### src/rtl/rs_age_bank.sv
// rtl/rs_age_bank.sv - reservation-station bank with tag wakeup and oldest-first multi-lane issue
//
// Purpose: holds up to RS_DEPTH instructions between dispatch and the FU issue
// ports. Entries are allocated lowest-free-index first, woken by tag broadcast,
// and issued oldest-first (wrap-aware ROB age) on up to ISS_W lanes.
//
// Ports:
//   clk, rst            clock (rising edge), asynchronous active-high reset
//   flush               drop all entries at the edge, suppress issue this cycle
//   disp_*              DISP_W dispatch lanes (valid lanes contiguous from lane 0)
//   wb_valid, wb_tag    WB_W writeback tag broadcast lanes
//   iss_ready           per-lane FU accept
//   iss_valid, iss_dest_tag, iss_payload   combinational issue lanes
//   free_cnt            registered count of free entries
//   overflow            sticky, set when a dispatch lane found no free entry
//
// Optional feature: define RS_SPEC_WAKEUP_EN to also use accepted issue-lane
// destination tags as wakeup (and dispatch bypass) sources at the same edge.

module rs_age_bank #(
  parameter int RS_DEPTH = 8,
  parameter int DISP_W   = 2,
  parameter int ISS_W    = 2,
  parameter int WB_W     = 2,
  parameter int TAG_W    = 6,
  parameter int AGE_W    = 6,
  parameter int PAY_W    = 64
) (
  input  logic                          clk,
  input  logic                          rst,
  input  logic                          flush,
  input  logic [DISP_W-1:0]             disp_valid,
  input  logic [DISP_W*TAG_W-1:0]       disp_src1_tag,
  input  logic [DISP_W*TAG_W-1:0]       disp_src2_tag,
  input  logic [DISP_W*TAG_W-1:0]       disp_dest_tag,
  input  logic [DISP_W-1:0]             disp_src1_rdy,
  input  logic [DISP_W-1:0]             disp_src2_rdy,
  input  logic [DISP_W*AGE_W-1:0]       disp_age,
  input  logic [DISP_W*PAY_W-1:0]       disp_payload,
  input  logic [WB_W-1:0]               wb_valid,
  input  logic [WB_W*TAG_W-1:0]         wb_tag,
  input  logic [ISS_W-1:0]              iss_ready,
  output logic [ISS_W-1:0]              iss_valid,
  output logic [ISS_W*TAG_W-1:0]        iss_dest_tag,
  output logic [ISS_W*PAY_W-1:0]        iss_payload,
  output logic [$clog2(RS_DEPTH+1)-1:0] free_cnt,
  output logic                          overflow
);

  localparam int CNT_W = $clog2(RS_DEPTH + 1);
  localparam int IDX_W = $clog2(RS_DEPTH);

`ifdef RS_SPEC_WAKEUP_EN
  localparam int WK_N = WB_W + ISS_W;
`else
  localparam int WK_N = WB_W;
`endif

  // Entry state
  logic [RS_DEPTH-1:0] valid_q, valid_d;
  logic [RS_DEPTH-1:0] s1_rdy_q, s1_rdy_d;
  logic [RS_DEPTH-1:0] s2_rdy_q, s2_rdy_d;
  logic [TAG_W-1:0]    s1_tag_q [RS_DEPTH];
  logic [TAG_W-1:0]    s1_tag_d [RS_DEPTH];
  logic [TAG_W-1:0]    s2_tag_q [RS_DEPTH];
  logic [TAG_W-1:0]    s2_tag_d [RS_DEPTH];
  logic [TAG_W-1:0]    dest_q   [RS_DEPTH];
  logic [TAG_W-1:0]    dest_d   [RS_DEPTH];
  logic [AGE_W-1:0]    age_q    [RS_DEPTH];
  logic [AGE_W-1:0]    age_d    [RS_DEPTH];
  logic [PAY_W-1:0]    pay_q    [RS_DEPTH];
  logic [PAY_W-1:0]    pay_d    [RS_DEPTH];
  logic [CNT_W-1:0]    free_cnt_q, free_cnt_d;
  logic                overflow_q, overflow_d;

  logic [IDX_W-1:0]    sel_idx [ISS_W];
  logic [WK_N-1:0]     wk_valid;
  logic [TAG_W-1:0]    wk_tag [WK_N];

  assign free_cnt = free_cnt_q;
  assign overflow = overflow_q;

  // Wrap-aware: a is older than b when (a - b) mod 2^AGE_W has its MSB set.
  function automatic logic older(input logic [AGE_W-1:0] a, input logic [AGE_W-1:0] b);
    logic [AGE_W-1:0] diff;
    diff = a - b;
    return diff[AGE_W-1];
  endfunction

  // Oldest-first select. Each lane scans ascending index and only replaces its
  // candidate on a strictly older age, so equal ages stay with the lower index.
  always_comb begin
    logic [RS_DEPTH-1:0] elig;
    logic [RS_DEPTH-1:0] taken;
    logic                found;
    logic [IDX_W-1:0]    best;
    taken = '0;
    elig  = valid_q & s1_rdy_q & s2_rdy_q;
    for (int k = 0; k < ISS_W; k++) begin
      found = 1'b0;
      best  = '0;
      for (int i = 0; i < RS_DEPTH; i++) begin
        if (elig[i] && !taken[i] && (!found || older(age_q[i], age_q[best]))) begin
          found = 1'b1;
          best  = IDX_W'(i);
        end
      end
      if (found) taken[best] = 1'b1;
      sel_idx[k]                       = best;
      iss_valid[k]                     = found & ~flush;
      iss_dest_tag[k*TAG_W +: TAG_W]   = found ? dest_q[best] : '0;
      iss_payload[k*PAY_W +: PAY_W]    = found ? pay_q[best]  : '0;
    end
  end

  // Wakeup broadcast sources
  always_comb begin
    for (int w = 0; w < WB_W; w++) begin
      wk_valid[w] = wb_valid[w];
      wk_tag[w]   = wb_tag[w*TAG_W +: TAG_W];
    end
`ifdef RS_SPEC_WAKEUP_EN
    for (int k = 0; k < ISS_W; k++) begin
      wk_valid[WB_W+k] = iss_valid[k] & iss_ready[k];
      wk_tag[WB_W+k]   = iss_dest_tag[k*TAG_W +: TAG_W];
    end
`endif
  end

  // Next-state: wakeup, issue free, allocation, flush
  always_comb begin
    logic [RS_DEPTH-1:0] avail;
    logic                placed;
    logic                h1;
    logic                h2;
    logic [CNT_W-1:0]    n_alloc;
    logic [CNT_W-1:0]    n_iss;
    valid_d    = valid_q;
    s1_rdy_d   = s1_rdy_q;
    s2_rdy_d   = s2_rdy_q;
    s1_tag_d   = s1_tag_q;
    s2_tag_d   = s2_tag_q;
    dest_d     = dest_q;
    age_d      = age_q;
    pay_d      = pay_q;
    overflow_d = overflow_q;
    n_alloc    = '0;
    n_iss      = '0;
    placed     = 1'b0;
    h1         = 1'b0;
    h2         = 1'b0;

    for (int i = 0; i < RS_DEPTH; i++) begin
      for (int w = 0; w < WK_N; w++) begin
        if (wk_valid[w] && s1_tag_q[i] == wk_tag[w]) s1_rdy_d[i] = 1'b1;
        if (wk_valid[w] && s2_tag_q[i] == wk_tag[w]) s2_rdy_d[i] = 1'b1;
      end
    end

    for (int k = 0; k < ISS_W; k++) begin
      if (iss_valid[k] && iss_ready[k]) begin
        valid_d[sel_idx[k]] = 1'b0;
        n_iss = n_iss + CNT_W'(1);
      end
    end

    // Only entries free before this edge are allocatable; entries issued at
    // this edge become available next cycle, matching the registered free_cnt.
    avail = ~valid_q;
    for (int l = 0; l < DISP_W; l++) begin
      if (disp_valid[l] && !flush) begin
        placed = 1'b0;
        h1 = disp_src1_rdy[l];
        h2 = disp_src2_rdy[l];
        for (int w = 0; w < WK_N; w++) begin
          if (wk_valid[w] && disp_src1_tag[l*TAG_W +: TAG_W] == wk_tag[w]) h1 = 1'b1;
          if (wk_valid[w] && disp_src2_tag[l*TAG_W +: TAG_W] == wk_tag[w]) h2 = 1'b1;
        end
        for (int i = 0; i < RS_DEPTH; i++) begin
          if (avail[i] && !placed) begin
            placed      = 1'b1;
            avail[i]    = 1'b0;
            valid_d[i]  = 1'b1;
            s1_rdy_d[i] = h1;
            s2_rdy_d[i] = h2;
            s1_tag_d[i] = disp_src1_tag[l*TAG_W +: TAG_W];
            s2_tag_d[i] = disp_src2_tag[l*TAG_W +: TAG_W];
            dest_d[i]   = disp_dest_tag[l*TAG_W +: TAG_W];
            age_d[i]    = disp_age[l*AGE_W +: AGE_W];
            pay_d[i]    = disp_payload[l*PAY_W +: PAY_W];
            n_alloc     = n_alloc + CNT_W'(1);
          end
        end
        if (!placed) overflow_d = 1'b1;
      end
    end

    free_cnt_d = free_cnt_q - n_alloc + n_iss;

    if (flush) begin
      valid_d    = '0;
      free_cnt_d = CNT_W'(RS_DEPTH);
    end
  end

  always_ff @(posedge clk or posedge rst) begin
    if (rst) begin
      valid_q    <= '0;
      s1_rdy_q   <= '0;
      s2_rdy_q   <= '0;
      for (int i = 0; i < RS_DEPTH; i++) begin
        s1_tag_q[i] <= '0;
        s2_tag_q[i] <= '0;
        dest_q[i]   <= '0;
        age_q[i]    <= '0;
        pay_q[i]    <= '0;
      end
      free_cnt_q <= CNT_W'(RS_DEPTH);
      overflow_q <= 1'b0;
    end else begin
      valid_q    <= valid_d;
      s1_rdy_q   <= s1_rdy_d;
      s2_rdy_q   <= s2_rdy_d;
      s1_tag_q   <= s1_tag_d;
      s2_tag_q   <= s2_tag_d;
      dest_q     <= dest_d;
      age_q      <= age_d;
      pay_q      <= pay_d;
      free_cnt_q <= free_cnt_d;
      overflow_q <= overflow_d;
    end
  end

endmodule

### config.mk
export PLATFORM = ihp-sg13g2
export DESIGN_NAME = rs_age_bank
export DESIGN_NICKNAME = d
export VERILOG_FILES = /design/src/rtl/rs_age_bank.sv
export SDC_FILE = /design/constraint.sdc
export NUM_CORES = 2
export LEC_CHECK = 0
export BUFFER_PORTS_ARGS = -buffer_cell sg13g2_buf_1
export CORE_MARGIN = 24
export CORE_UTILIZATION = 30
export DETAILED_ROUTE_END_ITERATION = 16
export PLACE_DENSITY = 0.54
export SYNTH_ARGS = -nofsm -noshare
export SYNTH_HDL_FRONTEND = slang
export SYNTH_SLANG_ARGS = --single-unit
### constraint.sdc
create_clock -name clk -period 42.6 [get_ports clk]
set_input_delay 4.26 -clock clk [delete_from_list [all_inputs] [get_ports clk]]
set_output_delay 4.26 -clock clk [all_outputs]
set_load 0.03 [all_outputs]
==> impl_metrics.tcl <==
set metrics [dict create \
    end_kind "output port" \
    period_share_pct 43.6 \
    outcome "finished, violations left" \
    synth-seq-area-share_pct 40.6 \
    wl_metal4_um 22200 \
    num_rows 143 \
    hpwlAfterDp_um 243000 \
    syn_to_final_growth_pct 7.02 \
    first_pass_iters 7 \
    postPlaceCellArea_mm2 0.0895 \
    wl_per_cell_um 45.7 \
    viasPerCell 7.71 \
    grtUsagemetal3_pct 18.4 \
    grt_start_max_net_pins 17 \
    metal2_usage_pct 24.9 \
    design_area_mm2 0.0947 \
    grt.metal4_usage_pct 0.855 \
    start_kind "flip-flop" \
    p_per_area_mw_per_mm2 22.8 \
    power.leakage_nw 12800 \
    htreeDepth 4 \
    yosys_warnings 1 \
    hp-class "flip-flop to flip-flop" \
    ios 348 \
    clock_skew_ns 0.0611 \
    crit_arrival_ns 14.30 \
    die_h_um 591 \
    drt_iter0_drc 4506 \
    crit_type "flip-flop to output port" \
    cts_hold_buf 0 \
    place_congestion 0.559 \
    cts_buffers 109 \
    track_usage_pct 10.9 \
    drtAntennaViolNets 0 \
    post-cts-setup-buffer-count 0 \
    drv_fanout 1 \
    cts_tree "done" \
    synthFlopType "dfrbpq_1" \
    vias 52087 \
    final_cell_mix "buf_1, nand2_1, a22oi_1, dfrbpq_1, o21ai_1" \
    clk_pin_slew_ns 0.03 \
    max_cap_violations 0 \
    synthDistinctLibCells 44 \
    postSynthCellCount 6312 \
    core_area_mm2 0.293 \
    syn_area_per_cell_um2 14.0 \
    drc 0 \
    clockBufferDepth 3 \
    clk_latency_ns 0.41 \
    overflow 0 \
    slew_violations 0 \
    fmax_mhz 53.9 \
    crit_required_ns 38.34 \
    metal2_length_um 141000 \
    slowest_stage "o21ai_1" \
    regToRegSetupSlack_ns 28.89 \
    syn_nets 6513 \
    setup_viol 0 \
    nNetsFinal 6945 \
    worst_slew_pin_slew_ns 1.48 \
    die_x_um 591 \
    routed_wl_um 308000 \
    antenna_found_initial 4 \
    final_common_cell "buf_1" \
    top_usage_layer "Metal2" \
    setup_tns_ns 0 \
    io_buffers 347 \
    final_cells 6753 \
    n_tap_cell 0 \
    cts_sinks 733 \
    crit_path_max_fanout 8 \
    synth-seq-cells 733 \
    metal3_length_um 142000 \
    finalHoldViolations 0 \
    syn-cell-area_mm2 0.0885 \
    dpl.cell_count 6633 \
    grt_pass1_vias 51057 \
    die_area_mm2 0.349 \
    peakVddDrop_v 0.000642 \
    violations "fanout limit" \
    cts-root-buf "buf_16" \
    initial_core_util_pct 30.2 \
    final_layout_size_suffix_gt1_share_pct 2.43 \
    cp_common_cell "a221oi_1" \
    min_period_ns 18.56 \
    final_core_util_pct 32.3 \
    crit_path_max_incr_delay_ns 0.59 \
    rsz0062_at_grt "false" \
    grt_pass1_wl_um 435000 \
    slew_headroom_pct 40.8 \
    ctsResizeCount 0 \
]
sequential cells by signal (all words and copies together), names as in the netlist:
signal	flops
pay_q	512
age_q	48
dest_q	48
s1_tag_q	48
s2_tag_q	48
s1_rdy_q	8
s2_rdy_q	8
valid_q	8
free_cnt	4
overflow	1
cell type report:
class | count | area (um^2)
Fill cell | 19607 | 199000
Multi-Input combinational cell | 4419 | 43400
Sequential cell | 733 | 35900
Timing Repair Buffer | 1168 | 8480
Clock buffer | 114 | 5150
Inverter | 313 | 1710
Antenna cell | 6 | 32.7
Yosys cell counts, drive strengths merged, types with 57 or more instances:
master,n,area [um^2]
dfrbpq,733,35900
nor4,86,1050
and3,61,775
xnor2,153,2220
o21ai,696,6310
a221oi,189,2740
xor2,127,1840
nand3,260,2360
a22oi,902,9790
nor3,59,615
a21oi,273,2520
nand4,57,621
nor2,210,1530
inv,313,1710
nand2,1125,8190
buf,847,7450
per-stage QoR:
stage	total power, W	setup slack (ns)	hold slack [ns]
finish	0.00216	24.04	0.296
global route	0.00222	23.04	0.310
CTS	0.00214	24.31	0.295
detailed placement	0.00153	24.80	0.288
global placement	0.00153	25.19	0.282
floorplan	0.00145	25.85	0.271
critical path: cells and delay by family, from the launching register on:
family / cells / cell delay (ns)
buffers and inverters: 7 / 1.65
AND/OR/NAND/NOR: 22 / 4.28
XOR/XNOR: 3 / 0.57
multiplexers: 7 / 1.62
AO/OA/AOI/OAI: 24 / 5.56
flip-flops: 1 / 0.30
cell families (layout without fill, tap and decap cells):
group,after synthesis,after routing,synth area share (%)
other cells,0,6,0
compound gates,2092,2092,24.6
mux,47,47,1.08
simple gates,2000,2000,18.8
buf+inv,1160,1595,10.3
xor+xnor,280,280,4.59
flops,733,733,40.6
power breakdown:
group	internal (W)	switching, W	total [W]
Sequential	0.00108	0.0000823	0.00116
Clock	0.000387	0.000226	0.000625
Combinational	0.000129	0.000245	0.000375
worst paths after layout:
kind,start,to,cells past startpoint
max in group asynchronous,rst,pay_q[86]$_DFF_PP0_,11
hold / removal,age_q[19]$_DFF_PP0_,age_q[19]$_DFF_PP0_,2
min in group asynchronous,rst,pay_q[379]$_DFF_PP0_,2
hold reg to reg,age_q[19]$_DFF_PP0_,age_q[19]$_DFF_PP0_,2
setup / recovery,age_q[47]$_DFF_PP0_,iss_dest_tag[6],63
setup reg to reg,age_q[47]$_DFF_PP0_,valid_q[0]$_DFF_PP0_,62
routing by layer:
metal	up-vias	part of all wire (%)
Metal5	-	0.94
Metal4	169	7.2
Metal3	2900	46
Metal2	25298	46
Metal1	23720	-
(Power assumes the default switching activity.)
